===== src/rtl/instr_ram_loader_if.sv =====
// Stream-in and RAM-write bundle for the instruction RAM loader.
// The slave modport is the loader's view; master is the stream source / RAM side.
interface instr_ram_loader_if #(
  parameter int ADDR_W = 8
);
  logic [7:0]        in_data;
  logic              in_valid;
  logic              in_ready;
  logic              mem_we;
  logic [ADDR_W-1:0] mem_addr;
  logic [7:0]        mem_wdata;

  modport master (
    output in_data, in_valid,
    input  in_ready, mem_we, mem_addr, mem_wdata
  );

  modport slave (
    input  in_data, in_valid,
    output in_ready, mem_we, mem_addr, mem_wdata
  );
endinterface


===== src/rtl/instr_ram_loader.sv =====
// Length-prefixed byte-stream loader for the instruction RAM; holds the core in reset until done.
// Define LOADER_CHECKSUM_EN to require a trailing checksum byte (8-bit sum of all bytes == 0).
module instr_ram_loader #(
  parameter int                ADDR_W    = 8,
  parameter logic [ADDR_W-1:0] BASE_ADDR = '0
) (
  input  logic              clk,
  input  logic              Reset,
  instr_ram_loader_if.slave bus,
  input  logic              restart,
  output logic              core_hold,
  output logic              done,
  output logic              error,
  output logic [ADDR_W:0]   bytes_written
);

  typedef enum logic [2:0] {
    S_LEN,
    S_DATA,
`ifdef LOADER_CHECKSUM_EN
    S_CSUM,
`endif
    S_DONE,
    S_ERR
  } state_t;

  state_t            state;
  logic [8:0]        remaining;
  logic [ADDR_W-1:0] ptr;
  logic              xfer;

`ifdef LOADER_CHECKSUM_EN
  logic [7:0] sum;
  logic [7:0] csum_total;
  assign csum_total = sum + bus.in_data;
`else
  assign error = 1'b0;
`endif

`ifdef LOADER_CHECKSUM_EN
  assign bus.in_ready = (state == S_LEN) || (state == S_DATA) || (state == S_CSUM);
`else
  assign bus.in_ready = (state == S_LEN) || (state == S_DATA);
`endif

  assign xfer = bus.in_valid && bus.in_ready;

  always_ff @(posedge clk or posedge Reset) begin
    if (Reset) begin
      state         <= S_LEN;
      remaining     <= 9'd0;
      ptr           <= BASE_ADDR;
      bus.mem_we    <= 1'b0;
      bus.mem_addr  <= BASE_ADDR;
      bus.mem_wdata <= 8'd0;
      core_hold     <= 1'b1;
      done          <= 1'b0;
      bytes_written <= '0;
`ifdef LOADER_CHECKSUM_EN
      sum           <= 8'd0;
      error         <= 1'b0;
`endif
    end else begin
      bus.mem_we <= 1'b0;
      case (state)
        S_LEN: begin
          if (xfer) begin
            // A length byte of zero encodes a full 256-byte load.
            remaining     <= (bus.in_data == 8'd0) ? 9'd256 : {1'b0, bus.in_data};
            bytes_written <= '0;
            ptr           <= BASE_ADDR;
`ifdef LOADER_CHECKSUM_EN
            sum           <= bus.in_data;
`endif
            state         <= S_DATA;
          end
        end
        S_DATA: begin
          if (xfer) begin
            bus.mem_we    <= 1'b1;
            bus.mem_addr  <= ptr;
            bus.mem_wdata <= bus.in_data;
            ptr           <= ptr + ADDR_W'(1);
            bytes_written <= bytes_written + (ADDR_W+1)'(1);
            remaining     <= remaining - 9'd1;
`ifdef LOADER_CHECKSUM_EN
            sum           <= sum + bus.in_data;
            if (remaining == 9'd1) state <= S_CSUM;
`else
            if (remaining == 9'd1) begin
              state     <= S_DONE;
              done      <= 1'b1;
              core_hold <= 1'b0;
            end
`endif
          end
        end
`ifdef LOADER_CHECKSUM_EN
        S_CSUM: begin
          if (xfer) begin
            if (csum_total == 8'd0) begin
              state     <= S_DONE;
              done      <= 1'b1;
              core_hold <= 1'b0;
            end else begin
              state <= S_ERR;
              error <= 1'b1;
            end
          end
        end
`endif
        S_DONE, S_ERR: begin
          if (restart) begin
            state     <= S_LEN;
            done      <= 1'b0;
            core_hold <= 1'b1;
`ifdef LOADER_CHECKSUM_EN
            error     <= 1'b0;
`endif
          end
        end
        default: state <= S_LEN;
      endcase
    end
  end

endmodule


===== src/flat_wrapper.sv =====
// flat-port wrapper written by rule: the top's interface ports become plain ports
module instr_ram_loader_flat 
#(
  parameter int                ADDR_W    = 8,
  parameter logic [ADDR_W-1:0] BASE_ADDR = '0
)
  (clk, Reset, restart, core_hold, done, error, bytes_written, bus_in_data, bus_in_valid, bus_in_ready, bus_mem_we, bus_mem_addr, bus_mem_wdata);
  instr_ram_loader_if #(.ADDR_W(ADDR_W)) bus_i ();
  input  logic clk;
  input  logic Reset;
  input  logic restart;
  output logic core_hold;
  output logic done;
  output logic error;
  output logic [ADDR_W:0] bytes_written;
  input wire logic [$bits(bus_i.in_data)-1:0] bus_in_data;
  input wire logic [$bits(bus_i.in_valid)-1:0] bus_in_valid;
  output wire logic [$bits(bus_i.in_ready)-1:0] bus_in_ready;
  output wire logic [$bits(bus_i.mem_we)-1:0] bus_mem_we;
  output wire logic [$bits(bus_i.mem_addr)-1:0] bus_mem_addr;
  output wire logic [$bits(bus_i.mem_wdata)-1:0] bus_mem_wdata;
  assign bus_i.in_data = bus_in_data;
  assign bus_i.in_valid = bus_in_valid;
  assign bus_in_ready = bus_i.in_ready;
  assign bus_mem_we = bus_i.mem_we;
  assign bus_mem_addr = bus_i.mem_addr;
  assign bus_mem_wdata = bus_i.mem_wdata;
  instr_ram_loader #(.ADDR_W(ADDR_W), .BASE_ADDR(BASE_ADDR)) u_core (.clk(clk), .Reset(Reset), .bus(bus_i), .restart(restart), .core_hold(core_hold), .done(done), .error(error), .bytes_written(bytes_written));
endmodule

===== config.mk =====
export PLATFORM = ihp-sg13g2
export DESIGN_NAME = instr_ram_loader_flat
export DESIGN_NICKNAME = d
export VERILOG_FILES = /design/src/rtl/instr_ram_loader_if.sv /design/src/rtl/instr_ram_loader.sv /design/src/flat_wrapper.sv
export SDC_FILE = /design/constraint.sdc
export NUM_CORES = 1
export LEC_CHECK = 0
export ABC_AREA = 1
export BUFFER_PORTS_ARGS = -buffer_cell sg13g2_buf_2
export CORE_UTILIZATION = 25
export DETAILED_ROUTE_END_ITERATION = 10
export PLACE_DENSITY = 0.51
export RECOVER_POWER = 50
export SYNTH_ARGS = -nofsm -noshare
export SYNTH_HDL_FRONTEND = slang
export SYNTH_SLANG_ARGS = --single-unit
export TNS_END_PERCENT = 30

===== constraint.sdc =====
create_clock -name clk -period 1.2 [get_ports clk]
set_input_delay 0 -clock clk [delete_from_list [all_inputs] [get_ports clk]]
set_output_delay 0 -clock clk [all_outputs]
set_load 0.005 [all_outputs]

==> PnR_summary.wiki, run 1 <==
{| class="wikitable"
! Metric !! Value
|-
| Total number of vias || 1748
|-
| Average footprint of a synthesized cell || 16.4 um2
|-
| Total wire length || 7320 um
|-
| Cell type with the highest aggregate area in the netlist || sg13g2_dfrbpq_1
|-
| Place WS || 0.127 ns
|-
| Worst R2R End || u_core.bus.mem_wdata[6]
|-
| Mapped Area || 4010 um2
|-
| Setup TNS Final || 0 ns
|-
| Routability cong. || 0.477
|-
| Class of the most critical setup path || reg -> reg
|-
| Post-Synthesis Net Count || 256
|-
| Cell-by-cell listing of the critical path || inv_4 -> nand2_2 -> nor2_1 -> buf_1 -> buf_2 -> nor2_1 -> a21oi_1
|-
| Power density over the cells || 1090 nW/um2
|-
| Number of antenna violations at the first check in global routing || 0
|-
| Cell chosen for the clock root || sg13g2_buf_4
|-
| Final Hold Violating Endpoints || 0
|-
| Rel. slew slack || 91.0%
|-
| Number of max-cap violations || 0
|-
| Largest net degree at the start of global routing || 9
|-
| Routed wirelength normalized by instance count || 23.2 um
|-
| Outcome || complete, no violations
|-
| Longest individual stage delay on the worst path || 0.20 ns
|-
| Post-route antenna net violation count || 0
|-
| Wire length of the first global-routing pass || 11800 um
|-
| Setup-violating endpoint count in the final report || 0
|-
| Number of iterations in the first detailed-routing pass || 4
|-
| Largest fanout of any net on the critical path || 8
|-
| HPWL Detailed || 5750 um
|-
| Most frequent cells in the layout || sg13g2_dfrbpq_1 (47), sg13g2_nor2_1 (37), sg13g2_inv_1 (32), sg13g2_buf_1 (32), sg13g2_buf_2 (29)
|-
| Worst Hold Endpoint || u_core.state[1]
|-
| Main area contributors after synthesis || sg13g2_dfrbpq_1 (57%), sg13g2_nor2_1 (6.7%), sg13g2_a21oi_1 (5.7%)
|-
| Static Leakage || 0.710 uW
|-
| Fin worst setup slack || 0.154 ns
|-
| Global Route Usage Sum || 4.10%
|-
| Actual transition at the worst max-transition pin || 0.225 ns
|-
| Power Internal || 3760 uW
|-
| Final critical-path required period || 1.05 ns
|-
| Setup Buffers After CTS || 0
|-
| Data required time of the worst path || 1.31 ns
|-
| Most common cell after layout, fill and taps aside || sg13g2_dfrbpq_1
|-
| CP endpoint kind || register
|-
| Main flop type after synthesis || sg13g2_dfrbpq_1
|-
| Unrepaired setup endpoints after global routing || no
|-
| Cell at the slowest stage of the critical path || sg13g2_dfrbpq_1
|-
| Core utilization of the finished layout || 29.6%
|-
| Detailed Route Iter0 Violations || 61
|-
| Switching share of total power || 25.5%
|-
| Worst vdd ir || 0.0157 V
|-
| Count of warnings emitted by yosys || 1
|-
| Count of cells resized by post-cts repair || 0
|-
| Placed Cells incl. Taps || 297
|-
| Unique masters post-synth || 28
|-
| Routed Metal3 length || 3810 um
|-
| Proportion of layout cells with a drive suffix above 1 || 15.6%
|-
| Clock network power share || 12.2%
|-
| Net total in the final layout || 328
|-
| Boundary Pins || 42
|-
| Critical Path Start Type || register
|-
| Total die area || 26100 um2
|-
| Quantity of I/O buffers inserted on ports || 40
|-
| Max-slew violation total from the final report || 0
|-
| Gate count of the mapped netlist || 244
|-
| Via-to-Cell Ratio || 5.55
|-
| Routed length on Metal2 || 3450 um
|-
| Clock Skews || 0.00722 ns
|-
| Min-Delay Path Class || in -> reg
|-
| Clock insertion delay at the later pin of the skew report || 0.23 ns
|-
| Number of buffer and inverter stages on the critical path || 3
|-
| Antenna cells || 0
|-
| Metal4 Routed Length || 61 um
|-
| Clk sink count || 47
|-
| Startpoint of the most critical hold path || restart
|-
| Worst path arrival time || 1.15 ns
|-
| Number of cells on the worst hold path || 3
|-
| Number of levels the H-tree was split into || 3
|-
| Worst R2R Setup Slack || 0.15 ns
|-
| Max-fanout violation count || 0
|-
| Area added between synthesis and finish || 16.1%
|-
| Crit path top cell by count || sg13g2_nor2_1
|-
| Category of cells accounting for the largest share of critical-path delay || buffers and inverters
|-
| Hold_ws || 0.0650 ns
|-
| Part of the Yosys area used for sequential elements || 57.4%
|-
| NetSw || 1290 uW
|-
| Maximum buffer depth of the clock tree || 2
|-
| Starting density of the core || 25.5%
|-
| Post-Layout Cell Count || 315
|-
| Number of clock buffers inserted by TritonCTS || 9
|-
| Total overflow reported by the global router || 0
|-
| Period utilisation layout || 87.1%
|-
| Fraction of synthesized cell area taken by the top area cell type || 57.4%
|-
| Width of the die || 162 um
|-
| Relative contribution of sequential cells to total power || 62.9%
|-
| Worst r2r src || u_core.state[1]
|-
| Clock-pin transition on the worst setup and hold timing paths || 0.04 ns
|-
| TritonCTS clock tree || built
|-
| Top achievable clock speed || 956 MHz
|-
| Count of standard-cell rows || 33
|-
| Number of synthesized register bits || 47
|-
| Number of fill cells in the layout || 1076
|-
| Depth of the worst register-to-register path || 7
|-
| Area of the core || 15700 um2
|-
| N_taps || 0
|-
| Hold_buf cts || 8
|-
| Logic pwr share || 24.9%
|-
| Number of remaining DRC errors || 0
|-
| Via count of the first global-routing pass || 1944
|-
| Height of the die || 162 um
|}
## worst max path at each step
stage	from	endpoint	slack, ns	cells after the start
floorplan	Reset	u_core.bus.mem_addr[0]	0.17	1
global placement	u_core.remaining[0]	u_core.remaining[7]	0.18	8
detailed placement	u_core.state[1]	u_core.bus.mem_wdata[6]	0.13	7
CTS	u_core.state[1]	u_core.bus.mem_wdata[6]	0.11	7
global route	u_core.state[1]	u_core.bus.mem_wdata[6]	0.01	7
finish	u_core.state[1]	u_core.bus.mem_wdata[6]	0.15	7
## final cells by class
class	count	area, um2	area share (%)
clock buffers	9	131	2.81
clock inverters	1	5.44	0.117
inverters	34	198	4.25
multi-input cells	154	1380	29.7
flip-flops and latches	47	2300	49.5
tie cells	1	7.26	0.156
repair buffers	69	626	13.5
## power groups by stage
stage	sequential, uW	clock, uW	combinational [uW]
detailed placement	3210	0	1320
global placement	3220	0	1300
global route	3240	709	1470
finish	3180	617	1260
floorplan	3150	0	852
CTS	3190	650	1330
## per-stage QoR
step	instance area (um2)	total power, uW
2_1_floorplan	4010	4010
3_3_place_gp	4420	4510
3_5_place_dp	4420	4530
4_1_cts	4690	5170
5_1_grt	4650	5420
6_report	4650	5050
## metal layers
layer / vias up / track usage (%) / share of wire, %
Metal1: 963 / - / -
Metal2: 771 / 8.60 / 47
Metal3: 14 / 7.82 / 52
Metal4: 0 / 0 / 0.83
Metal5: - / 0 / 0
## cells in the mapped netlist (all sizes together) (2+ instances only)
cell / number
dfrbpq: 47
nor2: 40
inv: 34
a21oi: 25
nand2: 24
o21ai: 19
nor3: 15
nand3: 9
buf: 8
nor2b: 5
mux2: 3
nand4: 3
a21o: 2
and3: 2
nand2b: 2
xor2: 2
## cell families after synthesis
logic type | share of synthesized area [%]
compound gates | 10.6
xor+xnor | 1.09
buf+inv | 7.83
flops | 57.4
mux | 1.36
other cells | 0.181
simple gates | 21.5
## state kept, by name, indices dropped and copies added, names as in the netlist
register / count
u_core.bus.mem_addr: 8
u_core.bus.mem_wdata: 8
u_core.bus.mem_we: 1
u_core.bytes_written: 9
u_core.core_hold: 1
u_core.done: 1
u_core.ptr: 8
u_core.remaining: 9
u_core.state: 2
## worst reg2reg max path, stage delays in order (launching register included)
cell	delay (ns)
sg13g2_dfrbpq_1	0.20
sg13g2_inv_4	0.05
sg13g2_nand2_2	0.11
sg13g2_nor2_1	0.13
sg13g2_buf_1	0.18
sg13g2_buf_2	0.15
sg13g2_nor2_1	0.05
sg13g2_a21oi_1	0.07
No activity file was read; power rests on OpenSTA's default activity.
==> inputs of run 2 (changes only) <==
--- a/config.mk
+++ b/config.mk
@@ -9,7 +9,7 @@
 export BUFFER_PORTS_ARGS = -buffer_cell sg13g2_buf_2
 export CORE_UTILIZATION = 25
 export DETAILED_ROUTE_END_ITERATION = 10
-export PLACE_DENSITY = 0.51
+export PLACE_DENSITY_LB_ADDON = 0.25
 export RECOVER_POWER = 50
 export SYNTH_ARGS = -nofsm -noshare
 export SYNTH_HDL_FRONTEND = slang
==> run 2 against run 1 <==
Clock power is 0.8% higher. Clock-buffer cell count stayed put. Routed wire length is 2.8% higher. Global-route usage is 0.16 points higher. Core utilization is 0.058 points higher. Final cell count is 0.32% lower. Worst hold slack worse by 0.0088 ns. Sequential share of layout area is 0.096 points lower. Clock skew is 0.0034 ns lower.
==> PnR_summary.wiki, run 2 (synthesis gave the netlist of run 1 again) <==
{| class="wikitable"
! Metric !! Value
|-
| Power Internal || 3780 uW (was 3760 uW)
|-
| Max-slew violation total from the final report || 0 (unchanged)
|-
| Total die area || 26100 um2 (unchanged)
|-
| Number of fill cells in the layout || 1082 (was 1076)
|-
| Detailed Route Iter0 Violations || 57 (was 61)
|-
| Net total in the final layout || 327 (was 328)
|-
| Startpoint of the most critical hold path || restart (unchanged)
|-
| Class of the most critical setup path || reg -> reg (unchanged)
|-
| Clock insertion delay at the later pin of the skew report || 0.23 ns (about the same)
|-
| Maximum buffer depth of the clock tree || 2 (unchanged)
|-
| Worst R2R Setup Slack || 0.17 ns (was 0.15 ns)
|-
| Worst r2r src || u_core.state[1] (unchanged)
|-
| Via-to-Cell Ratio || 5.61 (was 5.55)
|-
| Final Hold Violating Endpoints || 0 (unchanged)
|-
| Clock network power share || 12.2% (about the same)
|-
| Number of max-cap violations || 0 (unchanged)
|-
| Area added between synthesis and finish || 16.3% (was 16.1%)
|-
| Outcome || complete, no violations (unchanged)
|-
| Actual transition at the worst max-transition pin || 0.246 ns (was 0.225 ns)
|-
| Depth of the worst register-to-register path || 7 (unchanged)
|-
| Data required time of the worst path || 1.31 ns (about the same)
|-
| Hold_ws || 0.0562 ns (was 0.0650 ns)
|-
| Setup-violating endpoint count in the final report || 0 (unchanged)
|-
| Largest fanout of any net on the critical path || 8 (unchanged)
|-
| Global Route Usage Sum || 4.25% (was 4.10%)
|-
| Largest registers in the final layout || u_core.bytes_written (9), u_core.remaining (9) (unchanged)
|-
| Clock Skews || 0.00386 ns (was 0.00722 ns)
|-
| Logic pwr share || 25.3% (was 24.9%)
|-
| Number of remaining DRC errors || 0 (unchanged)
|-
| CP endpoint kind || register (unchanged)
|-
| Number of iterations in the first detailed-routing pass || 4 (unchanged)
|-
| Number of clock buffers inserted by TritonCTS || 9 (unchanged)
|-
| Antenna cells || 0 (unchanged)
|-
| Clock-pin transition on the worst setup and hold timing paths || 0.05 ns (was 0.04 ns)
|-
| Top achievable clock speed || 968 MHz (was 956 MHz)
|-
| Critical Path Start Type || register (unchanged)
|-
| Number of antenna violations at the first check in global routing || 0 (unchanged)
|-
| Height of the die || 162 um (unchanged)
|-
| Rel. slew slack || 90.2% (was 91.0%)
|-
| Area of the core || 15700 um2 (unchanged)
|-
| Quantity of I/O buffers inserted on ports || 40 (unchanged)
|-
| Period utilisation layout || 86.1% (was 87.1%)
|-
| Cell chosen for the clock root || sg13g2_buf_4 (unchanged)
|-
| Proportion of layout cells with a drive suffix above 1 || 15.9% (was 15.6%)
|-
| Routability cong. || 0.484 (was 0.477)
|-
| Routed wirelength normalized by instance count || 24.0 um (was 23.2 um)
|-
| NetSw || 1320 uW (was 1290 uW)
|-
| Relative contribution of sequential cells to total power || 62.5% (was 62.9%)
|-
| Worst R2R End || u_core.bus.mem_wdata[2] (was u_core.bus.mem_wdata[6])
|-
| Boundary Pins || 42 (unchanged)
|-
| Setup Buffers After CTS || 0 (unchanged)
|-
| Number of levels the H-tree was split into || 3 (unchanged)
|-
| Final Total Pwr || 5100 uW (was 5050 uW)
|-
| Count of standard-cell rows || 33 (unchanged)
|-
| Largest net degree at the start of global routing || 9 (unchanged)
|-
| Register area || 2300 um2 (unchanged)
|-
| Fin worst setup slack || 0.167 ns (was 0.154 ns)
|-
| Number of cells on the worst hold path || 3 (unchanged)
|-
| Max-fanout violation count || 0 (unchanged)
|-
| Unrepaired setup endpoints after global routing || no (unchanged)
|-
| Most frequent cells in the layout || sg13g2_dfrbpq_1 (47), sg13g2_nor2_1 (37), sg13g2_inv_1 (32), sg13g2_buf_1 (30), sg13g2_buf_2 (29) (was sg13g2_dfrbpq_1 (47), sg13g2_nor2_1 (37), sg13g2_inv_1 (32), sg13g2_buf_1 (32), sg13g2_buf_2 (29))
|-
| Setup TNS Final || 0 ns (unchanged)
|-
| Power density over the cells || 1090 nW/um2 (about the same)
|-
| Place WS || 0.166 ns (was 0.127 ns)
|-
| Total wire length || 7520 um (was 7320 um)
|-
| First element of the critical path || u_core.state[1] (unchanged)
|-
| Min-Delay Path Class || in -> reg (unchanged)
|-
| Post-place instance area || 4450 um2 (was 4420 um2)
|-
| TritonCTS clock tree || built (unchanged)
|-
| Via count of the first global-routing pass || 2002 (was 1944)
|-
| Area used by multi-input combinational logic || 1380 um2 (unchanged)
|-
| Clk sink count || 47 (unchanged)
|-
| Starting density of the core || 25.5% (unchanged)
|-
| Static Leakage || 0.709 uW (was 0.710 uW)
|-
| Count of cells resized by post-cts repair || 0 (unchanged)
|-
| Post-route design area || 4660 um2 (was 4650 um2)
|-
| Worst path arrival time || 1.14 ns (was 1.15 ns)
|-
| Post-route antenna net violation count || 0 (unchanged)
|-
| Final critical-path required period || 1.03 ns (was 1.05 ns)
|-
| Worst Hold Endpoint || u_core.state[1] (unchanged)
|-
| Switching share of total power || 25.8% (was 25.5%)
|-
| Width of the die || 162 um (unchanged)
|-
| Total overflow reported by the global router || 0 (unchanged)
|-
| N_taps || 0 (unchanged)
|-
| Most common cell after layout, fill and taps aside || sg13g2_dfrbpq_1 (unchanged)
|-
| Total number of vias || 1763 (was 1748)
|-
| HPWL Detailed || 5910 um (was 5750 um)
|-
| Worst vdd ir || 0.0135 V (was 0.0157 V)
|-
| Wire length of the first global-routing pass || 12300 um (was 11800 um)
|}
## run 2: layout make-up
| class | instances | area share (%) |
|---|---|---|
| Clock buffer | 9 | 2.80 |
| Inverter | 34 | 4.24 |
| Clock inverter | 1 | 0.117 |
| Tie cell | 1 | 0.156 |
| Sequential cell | 47 | 49.4 |
| Multi-Input combinational cell | 154 | 29.7 |
| Timing Repair Buffer | 68 | 13.6 |
## run 2: worst max path at each step
stage	endpoint	slack (ns)
final	u_core.bus.mem_wdata[2]	0.17
after global placement	u_core.remaining[7]	0.20
after floorplan	u_core.bus.mem_addr[0]	0.17
after CTS	u_core.remaining[8]	0.15
after global routing	u_core.remaining[8]	0.02
after detailed placement	u_core.remaining[8]	0.17
## run 2: per-stage QoR
| step | instances | util (%) |
|---|---|---|
| final | 314 | 29.6 |
| after global routing | 314 | 29.6 |
| after CTS | 314 | 29.9 |
| after detailed placement | 296 | 28.2 |
| after global placement | 296 | 28.2 |
| after floorplan | 244 | - |
## run 2: power groups by stage
stage	combinational [uW]	sequential [uW]	clock [uW]
after floorplan	852	3150	0
after global placement	1330	3220	0
after detailed placement	1340	3220	0
after CTS	1370	3200	641
after global routing	1510	3240	708
final	1290	3180	622
## run 2: repair_timing
| item | 4_1_cts | 5_1_grt |
|---|---|---|
| hold buffers | 8 | 0 |
| hold endpoints to repair | 13 | 0 |
| endpoints found under the setup margin | 0 | 0 |
## run 2: per-layer routing
| layer | GRT usage [%] | routed length, um |
|---|---|---|
| Metal3 | 7.98 | 3920 |
| Metal5 | 0 | 0 |
| Metal4 | 0 | 18 |
| Metal2 | 9.10 | 3590 |
## run 2: worst max-delay path, stage by stage, from the launching register on
cell and delay, ns:
sg13g2_dfrbpq_1 0.20, sg13g2_inv_4 0.04, sg13g2_nand2_2 0.13, sg13g2_nor2_1 0.15
sg13g2_buf_8 0.12, sg13g2_buf_1 0.14, sg13g2_nor2_1 0.06, sg13g2_a21oi_1 0.06
==> inputs of run 3 (changes only) <==
--- a/config.mk
+++ b/config.mk
@@ -9,7 +9,6 @@
 export BUFFER_PORTS_ARGS = -buffer_cell sg13g2_buf_2
 export CORE_UTILIZATION = 25
 export DETAILED_ROUTE_END_ITERATION = 10
-export PLACE_DENSITY_LB_ADDON = 0.25
 export RECOVER_POWER = 50
 export SYNTH_ARGS = -nofsm -noshare
 export SYNTH_HDL_FRONTEND = slang
==> run 3 against run 2 <==
Power is 0.28% lower. Routed wire length grew 1.0%. Clock power about the same. Largest power group unchanged. Clock skew hardly changed.
==> PnR_summary.wiki, run 3 (synthesis gave the netlist of run 1 again) <==
{| class="wikitable"
! Metric !! Value
|-
| Top achievable clock speed || 955 MHz (was 968 MHz)
|-
| Number of iterations in the first detailed-routing pass || 4 (unchanged)
|-
| Max-fanout violation count || 0 (unchanged)
|-
| Clock insertion delay at the later pin of the skew report || 0.23 ns (about the same)
|-
| Starting density of the core || 25.5% (unchanged)
|-
| Via count of the first global-routing pass || 1956 (was 2002)
|-
| Hold_buf cts || 8 (unchanged)
|-
| Post-Layout Cell Count || 319 (was 314)
|-
| Period utilisation layout || 87.3% (was 86.1%)
|-
| Quantity of I/O buffers inserted on ports || 40 (unchanged)
|-
| Number of antenna violations at the first check in global routing || 0 (unchanged)
|-
| Worst vdd ir || 0.0129 V (was 0.0135 V)
|-
| Cell chosen for the clock root || sg13g2_buf_4 (unchanged)
|-
| Antenna cells || 0 (unchanged)
|-
| TritonCTS clock tree || built (unchanged)
|-
| Setup TNS Final || 0 ns (unchanged)
|-
| Area of the core || 15700 um2 (unchanged)
|-
| Routability cong. || 0.490 (was 0.484)
|-
| Final Hold Violating Endpoints || 0 (unchanged)
|-
| Count of cells resized by post-cts repair || 0 (unchanged)
|-
| Worst Hold Endpoint || u_core.state[1] (unchanged)
|-
| Static Leakage || 0.712 uW (was 0.709 uW)
|-
| Number of levels the H-tree was split into || 3 (unchanged)
|-
| Largest net degree at the start of global routing || 9 (unchanged)
|-
| Proportion of layout cells with a drive suffix above 1 || 14.7% (was 15.9%)
|-
| Net total in the final layout || 332 (was 327)
|-
| Number of fill cells in the layout || 1060 (was 1082)
|-
| Routed wirelength normalized by instance count || 23.8 um (was 24.0 um)
|-
| Setup Buffers After CTS || 0 (unchanged)
|-
| Largest registers in the final layout || u_core.bytes_written (9), u_core.remaining (9) (unchanged)
|-
| Critical Path Start Type || register (unchanged)
|-
| Boundary Pins || 42 (unchanged)
|-
| Final Total Pwr || 5080 uW (was 5100 uW)
|-
| Clock-pin transition on the worst setup and hold timing paths || 0.05 ns (about the same)
|-
| Worst R2R End || u_core.bus.mem_wdata[0] (was u_core.bus.mem_wdata[2])
|-
| Detailed Route Iter0 Violations || 104 (was 57)
|-
| Unrepaired setup endpoints after global routing || no (unchanged)
|-
| Clock Skews || 0.00435 ns (was 0.00386 ns)
|-
| Class of the most critical setup path || reg -> reg (unchanged)
|-
| Count of standard-cell rows || 33 (unchanged)
|-
| Core utilization of the finished layout || 29.7% (was 29.6%)
|-
| Worst R2R Setup Slack || 0.15 ns (was 0.17 ns)
|-
| CP endpoint kind || register (unchanged)
|-
| Actual transition at the worst max-transition pin || 0.232 ns (was 0.246 ns)
|-
| Post-route antenna net violation count || 0 (unchanged)
|-
| Number of max-cap violations || 0 (unchanged)
|-
| Total wire length || 7600 um (was 7520 um)
|-
| Number of cells on the worst hold path || 3 (unchanged)
|-
| Maximum buffer depth of the clock tree || 2 (unchanged)
|-
| Final critical-path required period || 1.05 ns (was 1.03 ns)
|-
| Via-to-Cell Ratio || 5.63 (was 5.61)
|-
| Most common cell after layout, fill and taps aside || sg13g2_dfrbpq_1 (unchanged)
|-
| N_taps || 0 (unchanged)
|-
| Width of the die || 162 um (unchanged)
|-
| Number of clock buffers inserted by TritonCTS || 9 (unchanged)
|-
| Wire length of the first global-routing pass || 12100 um (was 12300 um)
|-
| Area added between synthesis and finish || 16.7% (was 16.3%)
|-
| Outcome || complete, no violations (unchanged)
|-
| Rel. slew slack || 90.7% (was 90.2%)
|-
| Total overflow reported by the global router || 0 (unchanged)
|-
| Max-slew violation total from the final report || 0 (unchanged)
|-
| Most frequent cells in the layout || sg13g2_dfrbpq_1 (47), sg13g2_buf_1 (38), sg13g2_nor2_1 (37), sg13g2_inv_1 (32), sg13g2_buf_2 (27) (was sg13g2_dfrbpq_1 (47), sg13g2_nor2_1 (37), sg13g2_inv_1 (32), sg13g2_buf_1 (30), sg13g2_buf_2 (29))
|-
| Data required time of the worst path || 1.31 ns (about the same)
|-
| HPWL Detailed || 6000 um (was 5910 um)
|-
| Height of the die || 162 um (unchanged)
|-
| Total die area || 26100 um2 (unchanged)
|-
| Power density over the cells || 1090 nW/um2 (about the same)
|-
| Min-Delay Path Class || in -> reg (unchanged)
|-
| Number of remaining DRC errors || 0 (unchanged)
|-
| Setup-violating endpoint count in the final report || 0 (unchanged)
|-
| Clk sink count || 47 (unchanged)
|-
| Startpoint of the most critical hold path || restart (unchanged)
|-
| Largest fanout of any net on the critical path || 8 (unchanged)
|-
| Depth of the worst register-to-register path || 7 (unchanged)
|-
| Total number of vias || 1795 (was 1763)
|-
| Worst r2r src || u_core.state[1] (unchanged)
|-
| Worst path arrival time || 1.15 ns (was 1.14 ns)
|-
| Global Route Usage Sum || 4.16% (was 4.25%)
|-
| Placed Cells incl. Taps || 301 (was 296)
|}
[run 3: cell type report]
cell class	count	area [um2]	share of cell area, %
Clock buffer	9	131	2.79
Clock inverter	1	5.44	0.116
Inverter	34	198	4.23
Multi-Input combinational cell	154	1380	29.6
Sequential cell	47	2300	49.2
Tie cell	1	7.26	0.155
Timing Repair Buffer	73	651	13.9
[run 3: how the worst max path moves through the flow]
stage / cells after the start / to / from / slack (ns)
finish: 7 / u_core.bus.mem_wdata[0] / u_core.state[1] / 0.15
global route: 7 / u_core.bus.mem_wdata[0] / u_core.state[1] / 0.02
CTS: 7 / u_core.bus.mem_wdata[0] / u_core.state[1] / 0.16
detailed placement: 7 / u_core.bus.mem_wdata[0] / u_core.state[1] / 0.17
global placement: 8 / u_core.remaining[7] / u_core.remaining[0] / 0.20
floorplan: 1 / u_core.bus.mem_addr[0] / Reset / 0.17
[run 3: per-layer routing]
metal	wire length (um)	part of all wire [%]	GRT usage, %	vias up
Metal1	-	-	-	983
Metal2	3570	47	8.91	796
Metal3	3970	52	7.82	16
Metal4	56	0.74	0	0
Metal5	0	0	0	-
[run 3: worst max-delay path: stages, from the launching register on]
cell	delay, ns
sg13g2_dfrbpq_1	0.20
sg13g2_inv_4	0.05
sg13g2_nand2_2	0.13
sg13g2_nor2_1	0.10
sg13g2_buf_2	0.13
sg13g2_buf_1	0.16
sg13g2_nor2_1	0.06
sg13g2_a21oi_1	0.08
[run 3: through the flow]
step	hold slack, ns	cell area, um2	setup slack, ns
CTS	0.0498	4700	0.158
floorplan	0.112	4010	0.171
detailed placement	0.193	4440	0.169
global route	0.0528	4680	0.0181
global placement	0.188	4440	0.201
finish	0.0674	4680	0.153
[run 3: report_power, final]
group	total, uW	switching, uW	internal [uW]
clock	623	344	278
sequential	3190	264	2920
combinational	1270	716	554
total	5080	1320	3760
